===== src/rtl/f_fetch_pkg.sv =====
// rtl/f_fetch_pkg.sv - shared types and constants for the fetch stage
package f_fetch_pkg;

  typedef enum logic [1:0] {
    IDLE = 2'd0,
    REQ  = 2'd1,
    WAIT = 2'd2,
    HOLD = 2'd3
  } fetch_state_t;

  localparam int INSTR_W = 32;
  localparam logic [31:0] PC_INC = 32'd4;
  localparam logic [INSTR_W-1:0] NOP = 32'h0;

endpackage


===== src/rtl/f_fetch_perfcnt.sv =====
// rtl/f_fetch_perfcnt.sv - fetch/stall/flush event counters (wrap at 2^32)
module f_fetch_perfcnt (
  input  logic        i_clk,
  input  logic        i_rst_n,
  input  logic        i_fetch,
  input  logic        i_stall,
  input  logic        i_flush,
  output logic [31:0] o_cnt_fetch,
  output logic [31:0] o_cnt_stall,
  output logic [31:0] o_cnt_flush
);

  always_ff @(posedge i_clk or negedge i_rst_n) begin
    if (!i_rst_n) begin
      o_cnt_fetch <= 32'd0;
      o_cnt_stall <= 32'd0;
      o_cnt_flush <= 32'd0;
    end else begin
      if (i_fetch) o_cnt_fetch <= o_cnt_fetch + 32'd1;
      if (i_stall) o_cnt_stall <= o_cnt_stall + 32'd1;
      if (i_flush) o_cnt_flush <= o_cnt_flush + 32'd1;
    end
  end

endmodule


===== src/rtl/f_fetch_unit.sv =====
// rtl/f_fetch_unit.sv - PC register, single-outstanding imem fetch FSM and IF/ID register
// Optional counters enabled by defining F_FETCH_PERFCNT_EN.
module f_fetch_unit
  import f_fetch_pkg::*;
#(
  parameter int                ADDR_W   = 32,
  parameter logic [ADDR_W-1:0] RESET_PC = '0
) (
  input  logic               i_clk,
  input  logic               i_rst_n,
  input  logic [ADDR_W-1:0]  i_addr_nextpc,
  output logic [ADDR_W-1:0]  o_addr_pc,
  output logic [ADDR_W-1:0]  o_addr_pcplus4,
  output logic               o_imem_req,
  output logic [ADDR_W-1:0]  o_imem_addr,
  input  logic               i_imem_gnt,
  input  logic               i_imem_rvalid,
  input  logic [INSTR_W-1:0] i_imem_rdata,
  input  logic               i_id_stall,
  input  logic               i_flush,
  output logic               o_ifid_valid,
  output logic [INSTR_W-1:0] o_ifid_instr,
  output logic [ADDR_W-1:0]  o_ifid_pcplus4
`ifdef F_FETCH_PERFCNT_EN
  ,
  output logic [31:0]        o_cnt_fetch,
  output logic [31:0]        o_cnt_stall,
  output logic [31:0]        o_cnt_flush
`endif
);

  fetch_state_t       state;
  logic [ADDR_W-1:0]  pc;
  logic               discard;
  logic [INSTR_W-1:0] hold_instr;
  logic [ADDR_W-1:0]  hold_pcplus4;

  logic [ADDR_W-1:0]  pc_plus4;
  logic               ifid_loadable;
  logic               resp_load;
  logic               hold_load;
  logic               ifid_load;

  assign pc_plus4       = pc + ADDR_W'(PC_INC);
  assign o_addr_pc      = pc;
  assign o_addr_pcplus4 = pc_plus4;
  assign o_imem_addr    = pc;
  // A flush suppresses the request combinationally so the old PC never issues.
  assign o_imem_req     = (state == REQ) && !i_flush;

  assign ifid_loadable = !o_ifid_valid || !i_id_stall;
  assign resp_load     = (state == WAIT) && i_imem_rvalid && !discard && !i_flush && ifid_loadable;
  assign hold_load     = (state == HOLD) && !i_flush && ifid_loadable;
  assign ifid_load     = resp_load || hold_load;

  always_ff @(posedge i_clk or negedge i_rst_n) begin
    if (!i_rst_n) begin
      state          <= IDLE;
      pc             <= RESET_PC;
      discard        <= 1'b0;
      hold_instr     <= NOP;
      hold_pcplus4   <= '0;
      o_ifid_valid   <= 1'b0;
      o_ifid_instr   <= NOP;
      o_ifid_pcplus4 <= '0;
    end else begin
      case (state)
        IDLE: state <= REQ;
        REQ: begin
          if (o_imem_req && i_imem_gnt) state <= WAIT;
        end
        WAIT: begin
          if (i_imem_rvalid) begin
            if (discard || i_flush) begin
              discard <= 1'b0;
              state   <= REQ;
            end else if (ifid_loadable) begin
              state <= REQ;
            end else begin
              hold_instr   <= i_imem_rdata;
              hold_pcplus4 <= pc_plus4;
              state        <= HOLD;
            end
          end else if (i_flush) begin
            // Response for the stale PC is still in flight; drop it on arrival.
            discard <= 1'b1;
          end
        end
        HOLD: begin
          if (i_flush || ifid_loadable) state <= REQ;
        end
        default: state <= IDLE;
      endcase

      if (i_flush) begin
        pc           <= i_addr_nextpc;
        o_ifid_valid <= 1'b0;
      end else if (resp_load) begin
        o_ifid_valid   <= 1'b1;
        o_ifid_instr   <= i_imem_rdata;
        o_ifid_pcplus4 <= pc_plus4;
        pc             <= i_addr_nextpc;
      end else if (hold_load) begin
        o_ifid_valid   <= 1'b1;
        o_ifid_instr   <= hold_instr;
        o_ifid_pcplus4 <= hold_pcplus4;
        pc             <= i_addr_nextpc;
      end else if (o_ifid_valid && !i_id_stall) begin
        o_ifid_valid <= 1'b0;
      end
    end
  end

`ifdef F_FETCH_PERFCNT_EN
  logic perf_stall;
  assign perf_stall = (state == HOLD) || (o_ifid_valid && i_id_stall);

  f_fetch_perfcnt u_perfcnt (
    .i_clk       (i_clk),
    .i_rst_n     (i_rst_n),
    .i_fetch     (ifid_load),
    .i_stall     (perf_stall),
    .i_flush     (i_flush),
    .o_cnt_fetch (o_cnt_fetch),
    .o_cnt_stall (o_cnt_stall),
    .o_cnt_flush (o_cnt_flush)
  );
`endif

endmodule


===== config.mk =====
export PLATFORM = ihp-sg13g2
export DESIGN_NAME = f_fetch_unit
export DESIGN_NICKNAME = d
export VERILOG_FILES = /design/src/rtl/f_fetch_pkg.sv /design/src/rtl/f_fetch_perfcnt.sv /design/src/rtl/f_fetch_unit.sv
export SDC_FILE = /design/constraint.sdc
export NUM_CORES = 1
export LEC_CHECK = 0
export CORE_UTILIZATION = 55
export CTS_CLUSTER_SIZE = 8
export DETAILED_ROUTE_END_ITERATION = 16
export DONT_BUFFER_PORTS = 1
export PLACE_DENSITY = 0.74
export SLEW_MARGIN = 20
export SYNTH_ARGS = -nofsm -noshare
export SYNTH_HDL_FRONTEND = slang
export SYNTH_SLANG_ARGS = --single-unit

===== constraint.sdc =====
create_clock -name i_clk -period 4 [get_ports i_clk]
set_clock_uncertainty 0.15 [all_clocks]
set_input_delay 0.4 -clock i_clk [delete_from_list [all_inputs] [get_ports i_clk]]
set_output_delay 0.4 -clock i_clk [all_outputs]
set_load 0.005 [all_outputs]

==> results of run 1 <==
[stage by stage]
stage                     area (um2)  power, mW  util, %  std cells  setup slack [ns]
after floorplan                13600       2.66        -        625              2.40
after global placement         13200       2.71     54.5        594              1.92
after detailed placement       13200       2.72     54.5        594              1.83
after CTS                      15600       4.47     64.3        699              1.63
after global routing           15800       4.60     65.2        712              1.46
final                          15800       4.46     65.2        712              1.64
[critical path, cell delays in order, from the launching register on]
cell and delay [ns]:
sg13g2_dfrbpq_1 0.27, sg13g2_and4_1 0.30, sg13g2_and4_1 0.22, sg13g2_buf_1 0.19
sg13g2_nand4_1 0.17, sg13g2_xor2_1 0.20, sg13g2_inv_1 0.09
[flip-flops by register name, summed over array words and instances, names as in the netlist]
register	count
hold_pcplus4	32
state	2
hold_instr	32
o_ifid_valid	1
o_addr_pc	32
o_ifid_pcplus4	32
discard	1
o_ifid_instr	32
[how the worst max path moves through the flow]
stage | to | slack (ns) | cells past startpoint
2_1_floorplan | o_addr_pcplus4[22] | 2.40 | 7
3_3_place_gp | hold_instr[13] | 1.92 | 7
3_5_place_dp | hold_pcplus4[12] | 1.83 | 9
4_1_cts | o_addr_pcplus4[18] | 1.63 | 6
5_1_grt | o_addr_pcplus4[18] | 1.46 | 6
6_report | o_addr_pcplus4[18] | 1.64 | 6
[timing repair]
| item | in CTS | in global routing |
|---|---|---|
| resized for setup | 0 | 0 |
| endpoints found under the hold margin | 75 | 13 |
| hold buffers | 52 | 13 |
| setup buffers | 0 | 0 |
[per-layer routing]
layer	share of wire, %	up-vias	global-route usage (%)
Metal1	-	2458	-
Metal2	51	2428	23.6
Metal5	0	-	0
Metal3	46	108	15.9
Metal4	2.9	0	0.327
[power groups by stage]
stage / combinational [mW] / sequential, mW / clock, mW
2_1_floorplan: 0.197 / 2.46 / 0
3_3_place_gp: 0.201 / 2.51 / 0
3_5_place_dp: 0.209 / 2.51 / 0
4_1_cts: 0.244 / 2.50 / 1.73
5_1_grt: 0.279 / 2.51 / 1.81
6_report: 0.253 / 2.49 / 1.72
[cell type report]
class | count | area [um2]
clock buffers | 49 | 1500
fillers | 1032 | 8440
clock inverters | 4 | 21.8
multi-input cells | 360 | 4730
repair buffers | 107 | 1370
flip-flops and latches | 164 | 8030
inverters | 28 | 152
[logic make-up after synthesis]
| kind of cell | after synthesis |
|---|---|
| multiplexers | 139 |
| buffers and inverters | 101 |
| XOR/XNOR | 29 |
| AO/OA/AOI/OAI | 83 |
| flip-flops | 164 |
| AND/OR/NAND/NOR | 109 |
[cells in the final DEF, fill, tap and decap left out]
cell                  synthesis  routed
sg13g2_buf_1                 46      41
sg13g2_inv_1                 28      32
sg13g2_and4_1                 7       7
sg13g2_nand2b_1               4       4
sg13g2_nor3_1                 6       6
sg13g2_dlygate4sd3_1          0      65
sg13g2_nor4_1                 3       3
sg13g2_buf_16                 0      16
sg13g2_o21ai_1               23      23
sg13g2_a221oi_1               2       2
sg13g2_dfrbpq_1             164     164
sg13g2_nand2_1               26      26
sg13g2_nor2b_1                1       1
sg13g2_and3_1                 2       2
sg13g2_mux2_1               139     139
sg13g2_and4_2                 1       1
sg13g2_nand3b_1               1       1
sg13g2_or3_1                  1       1
sg13g2_xnor2_1               14      14
sg13g2_nand4_1                9       9
sg13g2_buf_8                  4      33
sg13g2_and2_1                 8       8
sg13g2_nor2_1                31      31
sg13g2_buf_2                 22       1
sg13g2_nand3_1                9       9
sg13g2_xor2_1                15      15
sg13g2_a21oi_1               28      28
sg13g2_a22oi_1               30      30
==> out/results.tsv, run 1 <==
stage	metric	value	unit
status	outcome	complete, but fails checks	
status	failing checks	negative hold slack, max-fanout violations	
route	TritonRoute pass-1 iters	4	
synthesis	share of the synthesized area in the top cell type	59.3	%
route	via density per instance	7.01	
worst_setup_path	cells on worst reg2reg path	9	
sta	upper clock frequency limit	424	MHz
grt	GRT overflow	0	
synthesis	dominant combinational cell family by area after synthesis	multiplexers	
pwr	IR Drop Worst-Case VDD	2.30	mV
clock_network	TritonCTS clock tree	built	
clock_network	Skew-Pair Late Insertion Delay	0.37	ns
sta	max-fanout violation count	1	
sta	number of endpoints with negative hold slack in the final report	3	
synthesis	Avg Inst Size Synth	21.7	um2
placement	final HPWL from detailed placement	19200	um
worst_setup_path	Worst EP arrival	1.81	ns
synthesis	most frequently used cell type in the post-synthesis netlist	sg13g2_dfrbpq_1	
sta	part of the cycle the worst path needs	59.0	%
synthesis	share of the yosys chip area belonging to registers	59.3	%
pwr	total power per unit cell area	282	nW/um2
route	routed length on Metal3	12500	um
clock_network	master cell of the clock root buffer	sg13g2_buf_8	
pwr	NetSw	0.743	mW
route	drt initial violations	237	
sta	Tmin final	2.36	ns
synthesis	Seq cells post-synth	164	
worst_setup_path	worst reg2reg path startpoint	state[0]	
synthesis	simple-gate share of the synthesized area	7.13	%
route	remaining antenna violation count after routing	0	
synthesis	number of warnings reported in the yosys synthesis log	1	
layout	Syn-to-layout area delta	16.6	%
placement	Port Buffer Count	0	
synthesis	Yosys top cell by area	sg13g2_dfrbpq_1	
floorplanning	tapcell count	0	
sta	transition time of the tightest slew-check pin	0.500	ns
layout	Ant. Diodes	0	
worst_setup_path	sort of element at the end of the critical path	output port	
clock_network	Clock Sink Count	164	
layout	number of nets in the final layout	780	
floorplanning	Core Rows	41	
pwr	Logic pwr share	5.7	%
route	total length of routed Metal4 wires	774	um
clock_network	clock input transition at the sequential cells of the worst setup and hold paths	0.03	ns
floorplanning	Starting Density	55.9	%
grt	vias in the first global route	5268	
worst_setup_path	launching element type of the critical path	register	
synthesis	post-synthesis share of cell area spent on xor and xnor gates	3.11	%
route	detail-routed net length per standard cell	37.9	um
worst_setup_path	crit path kind	register to output port	
route	DRT Metal2 WL	13700	um
pwr	sequential power share	55.9	%
layout	fraction of layout instances using a drive strength above 1	7.16	%
clock_network	total CTS buffers	49	
route	number of remaining DRC errors	0	
synthesis	leading cell types by count after synthesis	sg13g2_dfrbpq_1 (164), sg13g2_mux2_1 (139), sg13g2_buf_1 (46)	
synthesis	Synthesized Nets	695	
job	number of max-capacitance violations reported	0	
synthesis	cell count after synthesis	625	
clock_network	number of levels the H-tree was split into	5	
synthesis	cell types occupying the most area after synthesis	sg13g2_dfrbpq_1 (59%), sg13g2_mux2_1 (19%), sg13g2_buf_1 (2.5%)	
worst_setup_path	biggest fanout along the worst timing path	8	
sta	Pins Over Slew Limit	0	
worst_setup_path	worst path required time	3.45	ns
worst_setup_path	setup slack on the worst flop-to-flop path	1.98	ns
floorplanning	chip width	192	um
floorplanning	Die ar.	36900	um2
synthesis	most frequently used flop master after synthesis	sg13g2_dfrbpq_1	
floorplanning	die outline height	192	um
min_path	min-delay worst type	primary input to async pin	
sta	setup repair after global routing missed its margin	no	
worst_setup_path	Critical path origin	o_addr_pc[11]	
synthesis	post-synth design cell area	13600	um2
clock_network	maximum clock insertion buffer count	3	
sta	total negative setup slack	0	ns
worst_setup_path	r2r endpoint	hold_pcplus4[12]	
pwr	Cell Int Power	3.72	mW
placement	last weighted congestion value of the routability-driven placer	0.556	
sta	number of endpoints failing setup at the final stage	0	
synthesis	count of different cell masters after synthesis	27	
route	final wirelength	27000	um
route	routed vias	4994	
grt	maximum number of pins on one net before global-route repair	165	
pwr	clock share of power	38.5	%
sta	worst hold slack after final layout	-0.00862	ns
grt	wire length of the first global-routing pass	40800	um
sta	Slew headroom	80.1	%
synthesis	post-synthesis compound-gate area fraction	6.03	%
pwr	switching share of power	16.7	%
synthesis	multiplexer area fraction after synthesis	18.6	%
floorplanning	core box area	24300	um2
grt	Total Routing Usage GR	9.78	%
pwr	Leakage Power	670	nW
floorplanning	count of boundary I/O pins	232	
grt	number of antenna violations at the first check in global routing	0	
Power figures use the tool's default switching activity.
==> run 2, diff against run 1 <==
clock period = 2.3 ns   (was 4 ns; I/O delays follow)
==> out/results.tsv, run 2 (synthesized netlist as in run 1, its figures left out) <==
stage	metric	value	unit
worst_setup_path	number of buffers and inverters on the critical path	2	
floorplanning	core box area	24300	um2
sta	number of endpoints failing setup at the final stage	0	
route	detail-routed net length per standard cell	38.2	um
route	total length of routed Metal4 wires	387	um
route	routed length on Metal3	12500	um
floorplanning	tapcell count	0	
clock_network	total CTS buffers	49	
route	number of remaining DRC errors	0	
pwr	Tot Pwr	7.83	mW
clock_network	TritonCTS clock tree	built	
sta	part of the cycle the worst path needs	94.0	%
layout	final cell area excluding filler cells	16100	um2
layout	number of nets in the final layout	801	
grt	maximum number of pins on one net before global-route repair	165	
pwr	sequential power share	55.4	%
clock_network	number of levels the H-tree was split into	5	
route	routed vias	5091	
floorplanning	chip width	192	um
layout	count of fill cells added during filler insertion	981	
worst_setup_path	biggest fanout along the worst timing path	8	
clock_network	Gates resized, CTS repair	0	
layout	sequential cell area	8030	um2
layout	area of the multi-input gates	4730	um2
clock_network	master cell of the clock root buffer	sg13g2_buf_8	
pwr	Logic pwr share	6.3	%
layout	leading cell types in the layout, fill and taps excluded	sg13g2_dfrbpq_1 (164), sg13g2_mux2_1 (139), sg13g2_dlygate4sd3_1 (70), sg13g2_buf_1 (46), sg13g2_buf_8 (33)	
job	number of max-capacitance violations reported	0	
sta	setup repair after global routing missed its margin	no	
placement	Port Buffer Count	0	
worst_setup_path	setup slack on the worst flop-to-flop path	0.49	ns
sta	upper clock frequency limit	463	MHz
grt	wire length of the first global-routing pass	41700	um
worst_setup_path	cells on worst reg2reg path	9	
layout	final std cells w/o fill	733	
sta	total negative setup slack	0	ns
worst_setup_path	sort of element at the end of the critical path	output port	
route	final wirelength	28000	um
floorplanning	Core Rows	41	
clock_network	clock input transition at the sequential cells of the worst setup and hold paths	0.02	ns
floorplanning	Starting Density	55.9	%
worst_setup_path	crit-path max cell delay	0.30	ns
worst_setup_path	Crit path max-delay family	simple AND/OR/NAND/NOR gates	
min_path	min-delay worst type	primary input to async pin	
layout	final design utilization	66.4	%
worst_setup_path	crit path kind	register to output port	
clock_network	Clock Sink Count	164	
sta	max-fanout violation count	4	
grt	GRT overflow	0	
worst_setup_path	cell type with the highest occurrence count on the critical path	sg13g2_and4_1	
route	remaining antenna violation count after routing	0	
sta	Pins Over Slew Limit	0	
grt	Total Routing Usage GR	10.1	%
route	DRT Metal2 WL	15100	um
pwr	NetSw	1.34	mW
status	outcome	complete, but fails checks	
pwr	Cell Int Power	6.48	mW
layout	fraction of layout instances using a drive strength above 1	8.46	%
placement	cell count after placement	608	
floorplanning	count of boundary I/O pins	232	
clock_network	maximum clock insertion buffer count	3	
worst_setup_path	worst path required time	1.92	ns
layout	Syn-to-layout area delta	18.8	%
sta	transition time of the tightest slew-check pin	0.546	ns
worst_setup_path	Worst EP arrival	1.78	ns
pwr	switching share of power	17.2	%
placement	last weighted congestion value of the routability-driven placer	0.554	
sta	number of endpoints with negative hold slack in the final report	0	
sta	Slew headroom	78.2	%
clock_network	quantity of hold-fixing buffers added after cts	69	
placement	worst slack at placement	0.476	ns
route	TritonRoute pass-1 iters	4	
worst_setup_path	cells along the critical path	and4_1 > and4_1 > buf_1 > nand4_1 > xor2_1 > inv_1	
pwr	IR Drop Worst-Case VDD	6.03	mV
floorplanning	die outline height	192	um
worst_setup_path	Worst path slowest cell	sg13g2_and4_1	
pwr	Leakage Power	662	nW
pwr	total power per unit cell area	486	nW/um2
grt	vias in the first global route	5362	
worst_setup_path	instance count on the critical path	6	
route	drt initial violations	357	
floorplanning	Die ar.	36900	um2
sta	Tmin final	2.16	ns
clock_network	Skew-Pair Late Insertion Delay	0.37	ns
worst_setup_path	launching element type of the critical path	register	
status	failing checks	max-fanout violations	
route	via density per instance	6.95	
layout	Ant. Diodes	0	
layout	commonest non-fill, non-tap cell in the layout	sg13g2_dfrbpq_1	
placement	final HPWL from detailed placement	19500	um
placement	DP Area	13300	um2
pwr	clock share of power	38.2	%
clock_network	post-CTS setup buffer count	0	
grt	number of antenna violations at the first check in global routing	0	
sta	worst hold slack after final layout	0.0283	ns
sta	post-layout worst setup margin	0.139	ns
## run 2: changes by cell type in the layout (fill, tap and decap cells not counted), sizes merged
cell	previous run	this run
dlygate4sd3	65	70
buf	91	107
## run 2: layout make-up
cell class              count  area share (%)
clock buffers              49            9.34
flip-flops and latches    164            49.9
clock inverters             4           0.135
inverters                  28           0.947
multi-input cells         360            29.4
repair buffers            128            10.3
## run 2: worst paths after layout
path	from	to
worst max-delay path	o_addr_pc[11]	o_addr_pcplus4[18]
worst min-delay path	i_rst_n	o_addr_pc[4]
worst max register to register	state[1]	hold_pcplus4[15]
worst min register to register	hold_pcplus4[25]	hold_pcplus4[25]
max in group asynchronous	i_rst_n	state[0]
min in group i_clk	i_imem_rvalid	o_ifid_pcplus4[31]
## run 2: power by group through the flow
stage          clock [mW]  sequential (mW)  combinational [mW]
3_5_place_dp            0             4.37               0.366
2_1_floorplan           0             4.28               0.342
6_report             2.99             4.34               0.495
3_3_place_gp            0             4.37               0.352
4_1_cts              3.01             4.34               0.451
5_1_grt              3.15             4.37               0.541
## run 2: layer usage
layer / up-vias / part of all wire, % / GRT usage [%]
Metal1: 2504 / - / -
Metal2: 2493 / 54 / 25.3
Metal3: 94 / 45 / 16.0
Metal4: 0 / 1.4 / 0.0848
Metal5: - / 0 / 0
==> run 3, diff against run 2 <==
ABC_AREA = 1   (was unset)
==> out/results.tsv, run 3 <==
stage	metric	value	unit
placement	final HPWL from detailed placement	19400	um
clock_network	Skew-Pair Late Insertion Delay	0.37	ns
floorplanning	core box area	23400	um2
clock_network	TritonCTS clock tree	built	
pwr	switching share of power	21.7	%
worst_setup_path	worst path required time	1.92	ns
route	final wirelength	29200	um
placement	DP Area	13300	um2
synthesis	leading cell types by count after synthesis	sg13g2_dfrbpq_1 (164), sg13g2_nand2_1 (126), sg13g2_inv_1 (75)	
worst_setup_path	cells along the critical path	nand2_2 > nor3_2 > nand4_1 > nor3_2 > nand4_1 > buf_2 > nor3_2 > nand4_1 > nor3_2 > nand4_1 > nor3_2 > nand3_1 > and2_2 > inv_2	
sta	post-layout worst setup margin	-0.436	ns
clock_network	clock input transition at the sequential cells of the worst setup and hold paths	0.03	ns
placement	Port Buffer Count	0	
worst_setup_path	launching element type of the critical path	register	
job	number of max-capacitance violations reported	0	
layout	leading cell types in the layout, fill and taps excluded	sg13g2_dfrbpq_1 (161), sg13g2_nand2_1 (118), sg13g2_buf_1 (90), sg13g2_inv_1 (74)	
floorplanning	Starting Density	56.7	%
layout	Syn-to-layout area delta	22.9	%
sta	upper clock frequency limit	366	MHz
pwr	NetSw	2.15	mW
synthesis	cell count after synthesis	715	
layout	Ant. Diodes	0	
sta	number of endpoints failing setup at the final stage	15	
synthesis	share of the yosys chip area belonging to registers	60.7	%
route	routed vias	5860	
status	failing checks	negative hold slack, max-fanout violations, negative setup slack	
floorplanning	chip width	190	um
grt	GRT overflow	0	
worst_setup_path	Critical path origin	o_addr_pc[3]	
layout	final design utilization	69.7	%
pwr	Logic pwr share	13.3	%
layout	commonest non-fill, non-tap cell in the layout	sg13g2_dfrbpq_1	
clock_network	quantity of hold-fixing buffers added after cts	69	
grt	number of antenna violations at the first check in global routing	0	
pwr	sequential power share	56.3	%
floorplanning	Die ar.	36200	um2
sta	worst hold slack after final layout	-0.178	ns
sta	max-fanout violation count	1	
sta	Slew headroom	85.3	%
synthesis	share of the synthesized area in the top cell type	60.7	%
synthesis	Yosys top cell by area	sg13g2_dfrbpq_1	
layout	count of fill cells added during filler insertion	933	
pwr	Cell Int Power	7.75	mW
clock_network	Clock Sink Count	164	
pwr	total power per unit cell area	608	nW/um2
synthesis	most frequently used cell type in the post-synthesis netlist	sg13g2_dfrbpq_1	
route	detail-routed net length per standard cell	33.6	um
pwr	Tot Pwr	9.90	mW
floorplanning	die outline height	190	um
floorplanning	Core Rows	40	
min_path	min-delay worst type	primary input to async pin	
pwr	Leakage Power	595	nW
synthesis	Synthesized Nets	785	
route	remaining antenna violation count after routing	0	
clock_network	master cell of the clock root buffer	sg13g2_buf_8	
worst_setup_path	worst reg2reg path startpoint	o_addr_pc[3]	
synthesis	Avg Inst Size Synth	18.5	um2
floorplanning	count of boundary I/O pins	232	
status	outcome	complete, but fails checks	
layout	sequential cell area	8040	um2
synthesis	most frequently used flop master after synthesis	sg13g2_dfrbpq_1	
placement	last weighted congestion value of the routability-driven placer	0.551	
worst_setup_path	crit-path max cell delay	0.20	ns
layout	final cell area excluding filler cells	16300	um2
synthesis	cell types occupying the most area after synthesis	sg13g2_dfrbpq_1 (61%), sg13g2_mux2_1 (8.9%), sg13g2_nand2_1 (6.9%)	
layout	area of the multi-input gates	4350	um2
clock_network	total CTS buffers	49	
synthesis	number of warnings reported in the yosys synthesis log	1	
pwr	IR Drop Worst-Case VDD	7.99	mV
layout	number of nets in the final layout	935	
sta	part of the cycle the worst path needs	119	%
pwr	clock share of power	30.3	%
worst_setup_path	crit path kind	register to output port	
grt	vias in the first global route	5954	
grt	maximum number of pins on one net before global-route repair	165	
sta	transition time of the tightest slew-check pin	0.370	ns
clock_network	number of levels the H-tree was split into	5	
placement	cell count after placement	719	
synthesis	count of different cell masters after synthesis	21	
route	TritonRoute pass-1 iters	4	
layout	final std cells w/o fill	867	
worst_setup_path	Worst path slowest cell	sg13g2_nand4_1	
clock_network	maximum clock insertion buffer count	3	
sta	total negative setup slack	-3.08	ns
synthesis	Seq cells post-synth	164	
route	number of remaining DRC errors	0	
grt	wire length of the first global-routing pass	45100	um
sta	setup repair after global routing missed its margin	yes	
layout	fraction of layout instances using a drive strength above 1	11.4	%
worst_setup_path	sort of element at the end of the critical path	output port	
sta	number of endpoints with negative hold slack in the final report	164	
route	via density per instance	6.76	
worst_setup_path	biggest fanout along the worst timing path	4	
placement	worst slack at placement	-0.0328	ns
synthesis	post-synth design cell area	13200	um2
route	drt initial violations	392	
sta	Tmin final	2.74	ns
grt	Total Routing Usage GR	10.9	%
worst_setup_path	cell type with the highest occurrence count on the critical path	sg13g2_nor3_2	
worst_setup_path	Worst EP arrival	2.36	ns
floorplanning	tapcell count	0	
sta	Pins Over Slew Limit	0	
[run 3: cell count changes after synthesis, moves of 14 or more]
cell / change
sg13g2_a21oi_1: -14
sg13g2_a22oi_1: +30
sg13g2_buf_1: +27
sg13g2_buf_2: -22
sg13g2_inv_1: +47
sg13g2_mux2_1: -74
sg13g2_nand2_1: +100
sg13g2_o21ai_1: +46
sg13g2_xor2_1: -14
[run 3: cells by family (layout without fill, tap and decap cells)]
logic type,Yosys count,count (layout),synth area share (%)
AO/OA/AOI/OAI,147,147,11.0
XOR/XNOR,18,18,1.97
multiplexers,66,66,9.06
flip-flops,164,164,60.7
buffers and inverters,148,300,7.09
AND/OR/NAND/NOR,172,172,10.2
[run 3: power groups by stage]
stage	logic [mW]	registers (mW)	clock network [mW]
after CTS	1.28	5.59	3.00
final	1.32	5.57	3.00
after global routing	1.47	5.66	3.14
after global placement	1.06	5.59	0
after detailed placement	1.12	5.61	0
after floorplan	0.876	5.39	0
[run 3: final cells by class]
type / instances / share of cell area (%)
multi-input cells: 403 / 26.7
inverters: 75 / 2.59
clock inverters: 4 / 0.134
repair buffers: 172 / 12.0
clock buffers: 49 / 9.24
flip-flops and latches: 164 / 49.4
[run 3: final timing paths]
kind / to / slack [ns] / cells past startpoint
setup / recovery: o_addr_pcplus4[31] / -0.44 / 14
hold / removal: hold_pcplus4[23] / -0.18 / 0
setup reg to reg: hold_pcplus4[30] / -0.11 / 16
hold reg to reg: hold_pcplus4[29] / 0.15 / 2
max in group asynchronous: o_ifid_instr[3] / 2.09 / 0
min in group i_clk: state[1] / 0.07 / 4
[run 3: metal layers]
metal   wire, um  vias to the layer above  track usage (%)
Metal3     12600                      220             16.3
Metal5         0                        -                0
Metal4      1140                        0            0.173
Metal2     15400                     2831             28.7
Metal1         -                     2809                -
[run 3: critical path, delay by kind of cell, from the launching register on]
kind,cells,cell delay (ns)
DFF,1,0.19
and+or+nand+nor,12,1.65
buffers and inverters,2,0.14
[run 3: repair_timing]
action,in CTS,in global routing
gates resized for setup,12,22
endpoints found under the setup margin,13,97
setup buffers,53,13
pin swaps,5,11
gates cloned,0,0
hold endpoints to repair,221,127
